[src/rtl/writeback_unit_pkg.sv]
// rtl/writeback_unit_pkg.sv - shared write-back constants, state encoding and load-code helper
package writeback_unit_pkg;

  localparam logic [3:0] WB_ALU   = 4'd0;
  localparam logic [3:0] WB_MEMB  = 4'd1;
  localparam logic [3:0] WB_MEMBU = 4'd2;
  localparam logic [3:0] WB_MEMH  = 4'd3;
  localparam logic [3:0] WB_MEMHU = 4'd4;
  localparam logic [3:0] WB_MEMW  = 4'd5;
  localparam logic [3:0] WB_PC    = 4'd6;
  localparam logic [3:0] WB_CSR   = 4'd7;
  localparam logic [3:0] WB_MEMWU = 4'd8;
  localparam logic [3:0] WB_MEMD  = 4'd9;

  localparam logic REN_S = 1'b1;

  typedef enum logic {
    ST_IDLE     = 1'b0,
    ST_WAIT_MEM = 1'b1
  } wb_state_e;

  // WU and D only exist on a 64-bit datapath; elsewhere they fall back to ALU.
  function automatic logic is_mem_sel(input logic [3:0] sel, input logic wide);
    return (sel >= WB_MEMB && sel <= WB_MEMW) ||
           (wide && (sel == WB_MEMWU || sel == WB_MEMD));
  endfunction

endpackage

[src/rtl/writeback_unit_load_align.sv]
// rtl/writeback_unit_load_align.sv - load lane select, sign/zero extension and misalignment detect
module load_align
  import writeback_unit_pkg::*;
#(
  parameter int XLEN = 32,
  localparam int OW = $clog2(XLEN / 8)
) (
  input  logic [3:0]      wb_sel,
  input  logic [OW-1:0]   off,
  input  logic [XLEN-1:0] rdata,
  output logic            is_load,
  output logic            misaligned,
  output logic [XLEN-1:0] data
);

  logic [XLEN-1:0] lane;
  logic [3:0]      size;

  always_comb begin
    lane    = rdata >> {off, 3'b000};
    is_load = is_mem_sel(wb_sel, XLEN == 64);
    data    = lane;
    size    = 4'd1;
    case (wb_sel)
      WB_MEMB:  begin size = 4'd1; data = XLEN'($signed(lane[7:0]));  end
      WB_MEMBU: begin size = 4'd1; data = XLEN'(lane[7:0]);           end
      WB_MEMH:  begin size = 4'd2; data = XLEN'($signed(lane[15:0])); end
      WB_MEMHU: begin size = 4'd2; data = XLEN'(lane[15:0]);          end
      WB_MEMW:  begin size = 4'd4; data = XLEN'($signed(lane[31:0])); end
      WB_MEMWU: begin size = 4'd4; data = XLEN'(lane[31:0]);          end
      WB_MEMD:  begin size = 4'd8; data = lane;                       end
      default:  begin size = 4'd1; data = lane;                       end
    endcase
    misaligned = is_load && ((4'(off) & (size - 4'd1)) != 4'd0);
  end

endmodule

[src/rtl/writeback_unit.sv]
// rtl/writeback_unit.sv - write-back stage: register file, load extension, next-PC and retire counter
module writeback_unit
  import writeback_unit_pkg::*;
#(
  parameter int              XLEN     = 32,
  parameter int              NREG     = 32,
  parameter logic [XLEN-1:0] RESET_PC = '0,
  parameter logic [XLEN-1:0] SP_INIT  = XLEN'(1000),
  localparam int             RW       = $clog2(NREG)
) (
  input  logic            clk,
  input  logic            reset,
  input  logic            in_valid,
  output logic            in_ready,
  input  logic [XLEN-1:0] in_pc,
  input  logic [XLEN-1:0] in_alu_out,
  input  logic [XLEN-1:0] in_br_target,
  input  logic [XLEN-1:0] in_csr_rdata,
  input  logic [3:0]      in_wb_sel,
  input  logic [RW-1:0]   in_wb_addr,
  input  logic            in_rf_wen,
  input  logic            in_jmp_flg,
  input  logic            in_br_flg,
  input  logic            in_is_ecall,
  input  logic            in_is_mret,
  input  logic [XLEN-1:0] trap_vector,
  input  logic [XLEN-1:0] mepc,
  input  logic            mem_rvalid,
  input  logic [XLEN-1:0] mem_rdata,
  input  logic [RW-1:0]   rs1_addr,
  input  logic [RW-1:0]   rs2_addr,
  output logic [XLEN-1:0] rs1_data,
  output logic [XLEN-1:0] rs2_data,
  output logic            next_pc_valid,
  output logic [XLEN-1:0] next_pc,
  output logic            misaligned,
  output logic [63:0]     retire_count
);

  localparam int OW = $clog2(XLEN / 8);

  typedef struct packed {
    logic [XLEN-1:0] pc;
    logic [XLEN-1:0] alu;
    logic [XLEN-1:0] br_target;
    logic [XLEN-1:0] csr_rdata;
    logic [3:0]      sel;
    logic [RW-1:0]   addr;
    logic            rf_wen;
    logic            jmp;
    logic            br;
    logic            ecall;
    logic            mret;
  } instr_t;

  wb_state_e       state;
  instr_t          live, held, cur;
  logic [XLEN-1:0] regs [NREG];
  logic            ld, ld_mis, accept, retire, wen;
  logic [XLEN-1:0] ld_data, pc_plus4, wdata, npc_d;

  always_comb begin
    live = '{pc: in_pc, alu: in_alu_out, br_target: in_br_target, csr_rdata: in_csr_rdata,
             sel: in_wb_sel, addr: in_wb_addr, rf_wen: in_rf_wen, jmp: in_jmp_flg,
             br: in_br_flg, ecall: in_is_ecall, mret: in_is_mret};
    cur  = (state == ST_WAIT_MEM) ? held : live;
  end

  load_align #(.XLEN(XLEN)) u_align (
    .wb_sel     (cur.sel),
    .off        (cur.alu[OW-1:0]),
    .rdata      (mem_rdata),
    .is_load    (ld),
    .misaligned (ld_mis),
    .data       (ld_data)
  );

  assign in_ready = (state == ST_IDLE);
  assign accept   = (state == ST_IDLE) && in_valid;
  assign retire   = (accept && (!ld || mem_rvalid)) || (state == ST_WAIT_MEM && mem_rvalid);
  assign pc_plus4 = cur.pc + XLEN'(4);
  assign wen      = retire && (cur.rf_wen == REN_S) && (cur.addr != '0) && !ld_mis;

  always_comb begin
    if (ld)                   wdata = ld_data;
    else if (cur.sel == WB_PC)  wdata = pc_plus4;
    else if (cur.sel == WB_CSR) wdata = cur.csr_rdata;
    else                        wdata = cur.alu;

    // A misaligned load traps regardless of any branch/jump flags.
    if (ld_mis)         npc_d = trap_vector;
    else if (cur.br)    npc_d = cur.br_target;
    else if (cur.jmp)   npc_d = {cur.alu[XLEN-1:1], 1'b0};
    else if (cur.ecall) npc_d = trap_vector;
    else if (cur.mret)  npc_d = mepc;
    else                npc_d = pc_plus4;
  end

  function automatic logic [XLEN-1:0] read_port(input logic [RW-1:0] a);
    if (a == '0)              return '0;
    if (wen && cur.addr == a) return wdata;
    return regs[a];
  endfunction

  assign rs1_data = read_port(rs1_addr);
  assign rs2_data = read_port(rs2_addr);

  always_ff @(posedge clk) begin
    if (reset) begin
      state         <= ST_IDLE;
      held          <= '0;
      next_pc_valid <= 1'b0;
      next_pc       <= RESET_PC;
      misaligned    <= 1'b0;
      retire_count  <= '0;
      for (int i = 0; i < NREG; i++) regs[i] <= (i == 2) ? SP_INIT : '0;
    end else begin
      next_pc_valid <= retire;
      misaligned    <= retire && ld_mis;
      retire_count  <= retire_count + 64'(retire);
      if (retire) next_pc <= npc_d;
      if (wen) regs[cur.addr] <= wdata;
      case (state)
        ST_IDLE: if (accept && ld && !mem_rvalid) begin
          state <= ST_WAIT_MEM;
          held  <= live;
        end
        ST_WAIT_MEM: if (mem_rvalid) state <= ST_IDLE;
        default: state <= ST_IDLE;
      endcase
    end
  end

endmodule

[config.mk]
export PLATFORM = asap7
export DESIGN_NAME = writeback_unit
export DESIGN_NICKNAME = d
export VERILOG_FILES = /design/src/rtl/writeback_unit_pkg.sv /design/src/rtl/writeback_unit_load_align.sv /design/src/rtl/writeback_unit.sv
export SDC_FILE = /design/constraint.sdc
export NUM_CORES = 2
export LEC_CHECK = 0
export ABC_CLOCK_PERIOD_IN_PS = 670
export BUFFER_PORTS_ARGS = -buffer_cell BUFx2_ASAP7_75t_R
export CELL_PAD_IN_SITES_DETAIL_PLACEMENT = 0
export CELL_PAD_IN_SITES_GLOBAL_PLACEMENT = 1
export CORE_UTILIZATION = 35
export CORNER = TC
export CTS_CLUSTER_DIAMETER = 40
export CTS_CLUSTER_SIZE = 8
export DETAILED_ROUTE_END_ITERATION = 10
export GPL_ROUTABILITY_DRIVEN = 0
export GPL_TIMING_DRIVEN = 0
export MAX_ROUTING_LAYER = M5
export PLACE_DENSITY = 0.59
export SYNTH_ARGS = -nofsm -noshare
export SYNTH_HDL_FRONTEND = slang
export SYNTH_SLANG_ARGS = --single-unit
[constraint.sdc]
# times in ps, capacitances in fF
create_clock -name clk -period 670 [get_ports clk]
set_input_delay 134 -clock clk [delete_from_list [all_inputs] [get_ports clk]]
set_output_delay 134 -clock clk [all_outputs]
set_load 0.5 [all_outputs]
==> Word-level counts from Yosys, hierarchy flattened <==
Memory sizes are Yosys's and may differ from the RTL's.
Cells that the tools add are included.
{ "op_classes": {"eq_ne": 11, "order_cmp": 2, "n_addsub": 3, "bitwise": 2, "n_reduce_logical": 26, "shift": 1, "n_mux": 36} }
{ "ops": {"columns": ["cell", "n"], "rows": [
  ["$mux 32", 17],
  ["$mux 142", 1],
  ["$pmux 32 s4", 1],
  ["$add 64x1->64", 1],
  ["$add 32x3->32 const B", 1],
  ["$reduce_or 32->1", 1],
  ["$shr 32x5->32", 1],
  ["$eq 4x3->1 const B", 4],
  ["$mux 1", 14],
  ["$logic_and 1x1->1", 13],
  ["$pmux 4 s3", 1],
  ["$eq 5x5->1", 2],
  ["$logic_not 5->1", 2],
  ["$eq 4x2->1 const B", 2],
  ["$eq 4x4->1 const B", 2],
  ["$mux 5", 1],
  ["$reduce_bool 5->1", 1],
  ["$and 2x4->4", 1],
  ["$eq 4x1->1 const B", 1],
  ["$ge 4x1->1 const B", 1],
  ["$le 4x3->1 const B", 1],
  ["$reduce_bool 4->1", 1],
  ["$reduce_or 2->1", 2],
  ["$sub 4x1->4 const B", 1],
  ["5 further kinds", 8]
]} }
{ "word_totals": {"wordCells": 98, "mem_count": 1, "out_inout_bits": 163, "reg_bits": 241, "ramBits": 1024, "input_bits": 252} }
{ "mem_list": {"columns": ["name", "depth", "width", "read_ports", "rd_ports_with_merged_regs", "write_ports", "line", "text"], "rows": [
  ["regs", 32, 32, 2, 0, 32, "writeback_unit.sv:58", "logic [XLEN-1:0] regs [NREG];"]
]} }

==> Depth between registers and ports, before layout <==
{ "depth": {"ltp_word": 15, "mapped_depth": 15, "mapped_depth_nobuf": 11} }

==> By module <==
From an unflattened synthesis, not the netlist that was laid out.
{ "hier_totals": {"hier_cells": 9615, "hier_area_um2": 1121.887} }
{ "modules_own_cells": {"columns": ["mod", "cells_per_inst", "instances", "area_each_um2"], "rows": [
  ["writeback_unit", 9478, 1, 1109.144],
  ["load_align", 137, 1, 12.743]
]} }

==> Worst setup path before layout <==
Ideal clock, no wire load.
{ "synth_timing": {"path_kind": "input to output", "startpoint": "input in_pc[8]", "endpoint": "output rs1_data[14]", "t_arrival_ps": 443.7, "path_buffers": 3, "slack_ps": 92.3, "path_stages": 12, "cell_sequence": "AND3x1 -> AO21x1 -> OA211x2 -> BUFx3 -> AND3x1 -> AND3x1 -> XNOR2x2 -> OA21x2 -> OR2x2 -> BUFx3 -> BUFx3 -> AOI21x1"} }
{ "synth_between": {"elab_chain_len": 7} }
{ "synth_rtl": {"columns": ["item", "line", "text"], "rows": [
  ["start, declared", "writeback_unit.sv:15", "input logic [XLEN-1:0] in_pc,"],
  ["$mux 142", "writeback_unit.sv:66", "cur = (state == ST_WAIT_MEM) ? held : live;"],
  ["$add 32x3->32", "writeback_unit.sv:81", "assign pc_plus4 = cur.pc + XLEN'(4);"],
  ["$mux 32", "writeback_unit.sv:86", "else if (cur.sel == WB_PC) wdata = pc_plus4;"],
  ["$mux 32", "writeback_unit.sv:85", "if (ld) wdata = ld_data;"],
  ["$mux 32", "writeback_unit.sv:101", "if (wen && cur.addr == a) return wdata;"],
  ["$mux 32", "writeback_unit.sv:102", "return regs[a];"],
  ["$mux 32", "writeback_unit.sv:101", null],
  ["end, declared", "writeback_unit.sv:32", "output logic [XLEN-1:0] rs1_data,"]
]} }
Every way passes these cells.

==> Worst setup path after layout <==
{ "layout_timing": {"startpoint": "input rs2_addr[1]", "endpoint": "output rs2_data[6]"} }
{ "layout_between": {"elab_chain_len": 6, "elab_cells_between_ends": 10, "classes_between": "eq/ne: 1; mux: 6; reduce/logical: 2; memory: 1"} }
{ "layout_rtl": {"columns": ["item", "line", "text"], "rows": [
  ["start, declared", "writeback_unit.sv:31", "input logic [RW-1:0] rs2_addr,"],
  ["parallel branches: the longest is 5 deep, another holds $mem_v2 32x32", null, null],
  ["$mux 32 (*)", "writeback_unit.sv:101", null],
  ["end, declared", "writeback_unit.sv:33", "output logic [XLEN-1:0] rs2_data,"]
]} }
Mark *: on every way between the ends. The select of a mux whose other input is x is not followed.

==> results.toml <==
[status]
run_status = "complete, but fails checks"
violations = "setup timing"

[pwr]
power_leakage_nw = 1285
ir_drop_mv = 4.085
finalPower_w = 0.007550
power_density_nw_per_um2 = 5852

[cells_and_area]
final_nets = 10450
final_cells = 10840
layout-drive-gt1-share_pct = 36.44
n_antenna_cell = 0
syn2layout_area_growth_pct = 14.18

[clock_network]
clk_pin_slew_ps = 11
insertion_delay_ps = 132
clock-sinks = 1233
cts_tree = "built"
clk_path_buf_depth = 4
cts-root-buf = "BUFx16f"
numCtsBuffers = 176
hold_buffers = 0
h-tree-depth = 4

[floorplanning]
die-width_um = 58.82
rows = 210
core_um2 = 3218
ios = 415
die_h_um = 58.82
die-area_um2 = 3459
start_util_pct = 35.11

[synth]
synth_nets = 9666
yosys-top-cells-count = "OR3x1 (1347), DFFHQNx1 (1233), NAND2x1 (1206)"
synth_largest_area_cell = "DFFHQNx1"
synth_flop_cell = "DFFHQNx1"
ys_async_sr_fraction_pct = 0
synth_top_area_share_pct = 31.82
ys_warn_count = 1
synth-seq-area-share_pct = 31.82
synth-seq-cells = 1233
synthTopCellsByArea = "DFFHQNx1 (32%), OA211x2 (12%), OR3x1 (10%)"
avgSynthCellArea_um2 = 0.1200
ys_types = 53
syn_inst = 9414
synth.cell_area_um2 = 1130
synth_most_common_cell = "OR3x1"

[critical_path]
cp.required_ps = 536
critPathCaptureType = "output pin"
ff2ff_path_depth = 16
critical_path_peak_fanout = 10
start_kind = "input port"
crit_type = "in2out"
crit_arrival_ps = 620

[timing]
finalHoldViolCount = 0
rsz0062_at_grt = "true"
fmax_mhz = 1327
worst_slew_pin_slew_ps = 222.0
setup_viol = 64
drv_slew = 0
holdWs_ps = 35.02
finClkSkew_ps = 17.34
layout_setup_ws_ps = -83.81
finalCritPeriodShare_pct = 112.5
slew_headroom_pct = 30.62
fin_crit_ps = 753.8

[run]
maxCapViolations = 0

[routing]
routed_wl_um = 68410
wl_per_cell_um = 6.312
dr.pass1.iters = 6
post-route-drc-count = 0
via_count = 116900
drtIter0Drc = 3461
drt.antenna.violating_nets = 0
vias_per_cell = 10.79

[grt]
grt_use_m3_pct = 42.05
grt_util_m2_pct = 46.63
track_usage_pct = 29.04
grt_pass1_vias = 87580
gr-usage-m4_pct = 12.81
grt.busiest_layer = "M2"
grt_overflow = 0
grt_pass1_wl_um = 84170
grt_max_degree = 14

[worst_hold_path]
hold_path_class = "in2reg"
hold_path_depth = 3

[placed_design]
portBuffers = 407
hpwl_um = 52460
place_ws_ps = -81.21
dp.cells = 10450
sequential cells by signal (all words and copies together) (netlist names):
| register | count |
|---|---|
| retire_count | 64 |
| next_pc_valid | 1 |
| held | 142 |
| regs | 992 |
| misaligned | 1 |
| next_pc | 32 |
| state | 1 |
metrics by stage:
stage | area [µm²] | utilization (%) | TNS [ps]
after global placement | 1178 | 36.60 | -3015
after floorplan | 1130 | - | 0
after detailed placement | 1178 | 36.60 | -2965
after global routing | 1290 | 40.09 | -3746
after CTS | 1284 | 39.90 | -3783
final | 1290 | 40.09 | -3580
cell families (layout without fill, tap and decap cells):
| kind of cell | after synthesis | count (layout) | synth area share [%] |
|---|---|---|---|
| simple gates | 3260 | 3260 | 25.86 |
| flops | 1233 | 1233 | 31.82 |
| xor+xnor | 77 | 77 | 1.096 |
| compound gates | 3136 | 3136 | 31.49 |
| buf+inv | 1708 | 2500 | 9.736 |
worst max-delay path, cell delays in order:
cell	delay [ps]
BUFx2	29
INVx1	24
BUFx2	38
BUFx2	47
BUFx2	66
OA211x2	65
OR3x1	52
AND3x1	32
OAI21x1	16
AO21x1	30
OAI21x1	27
BUFx3	27
layout make-up:
type,instances,area (µm²)
repair buffers,607,49.57
plain buffers,1003,86.88
flip-flops and latches,1233,359.6
well taps,632,18.43
inverters,700,30.71
multi-input cells,6473,665.4
clock inverters,12,3.980
clock buffers,178,75.51
fillers,16340,1928
path summary, 6_finish.rpt:
kind	slack (ps)	endpoint	startpoint
worst max-delay path	-84	rs2_data[6]	rs2_addr[1]
worst min-delay path	35	next_pc[23]	trap_vector[23]
worst max register to register	60	regs[12][5]	state
worst min register to register	53	next_pc[21]	next_pc[21]
power by group:
part	internal, W	total [W]	switching [W]
combinational	0.000533	0.00160	0.00106
sequential	0.00225	0.00228	0.0000261
clock	0.00257	0.00367	0.00110
total	0.00536	0.00755	0.00219
per-layer routing:
metal	routed length (µm)	part of all wire, %	vias up
M7	0	0	-
M6	0	0	0
M5	4738	6.9	0
M4	11680	17	2653
M3	29800	44	14360
M2	22190	32	65330
M1	-	-	34600
cell usage in the layout (no fill, tap or decap), types with 9 or more instances in the layout:
master and count:
AND2x2 131, AND2x4 11, AND3x1 196, AND3x4 34, AND4x1 20, AO21x1 326, AO21x2 83, AO221x1 73
AO22x1 19, AO32x1 36, AO33x2 18, AOI21x1 83, BUFx12f 35, BUFx16f 17, BUFx2 1128, BUFx24 160
BUFx3 331, BUFx4f 28, BUFx6f 87, DFFHQNx1 1232, INVx1 696, NAND2x1 1191, NAND2x2 29, NOR2x1 133
NOR2x2 9, OA211x2 1141, OA21x2 296, OA22x2 12, OAI21x1 1001, OAI22x1 15, OR2x2 42, OR3x1 1346
OR4x1 77, OR5x1 19, XNOR2x2 72
timing repair:
item / 4_1_cts / 5_1_grt
hold endpoints to repair: 0 / 0
cloned: 12 / 2
setup buffers: 142 / 44
gates resized for setup: 368 / 74
endpoints found under the setup margin: 64 / 64
pin swaps: 88 / 54
(Power assumes the default switching activity.)
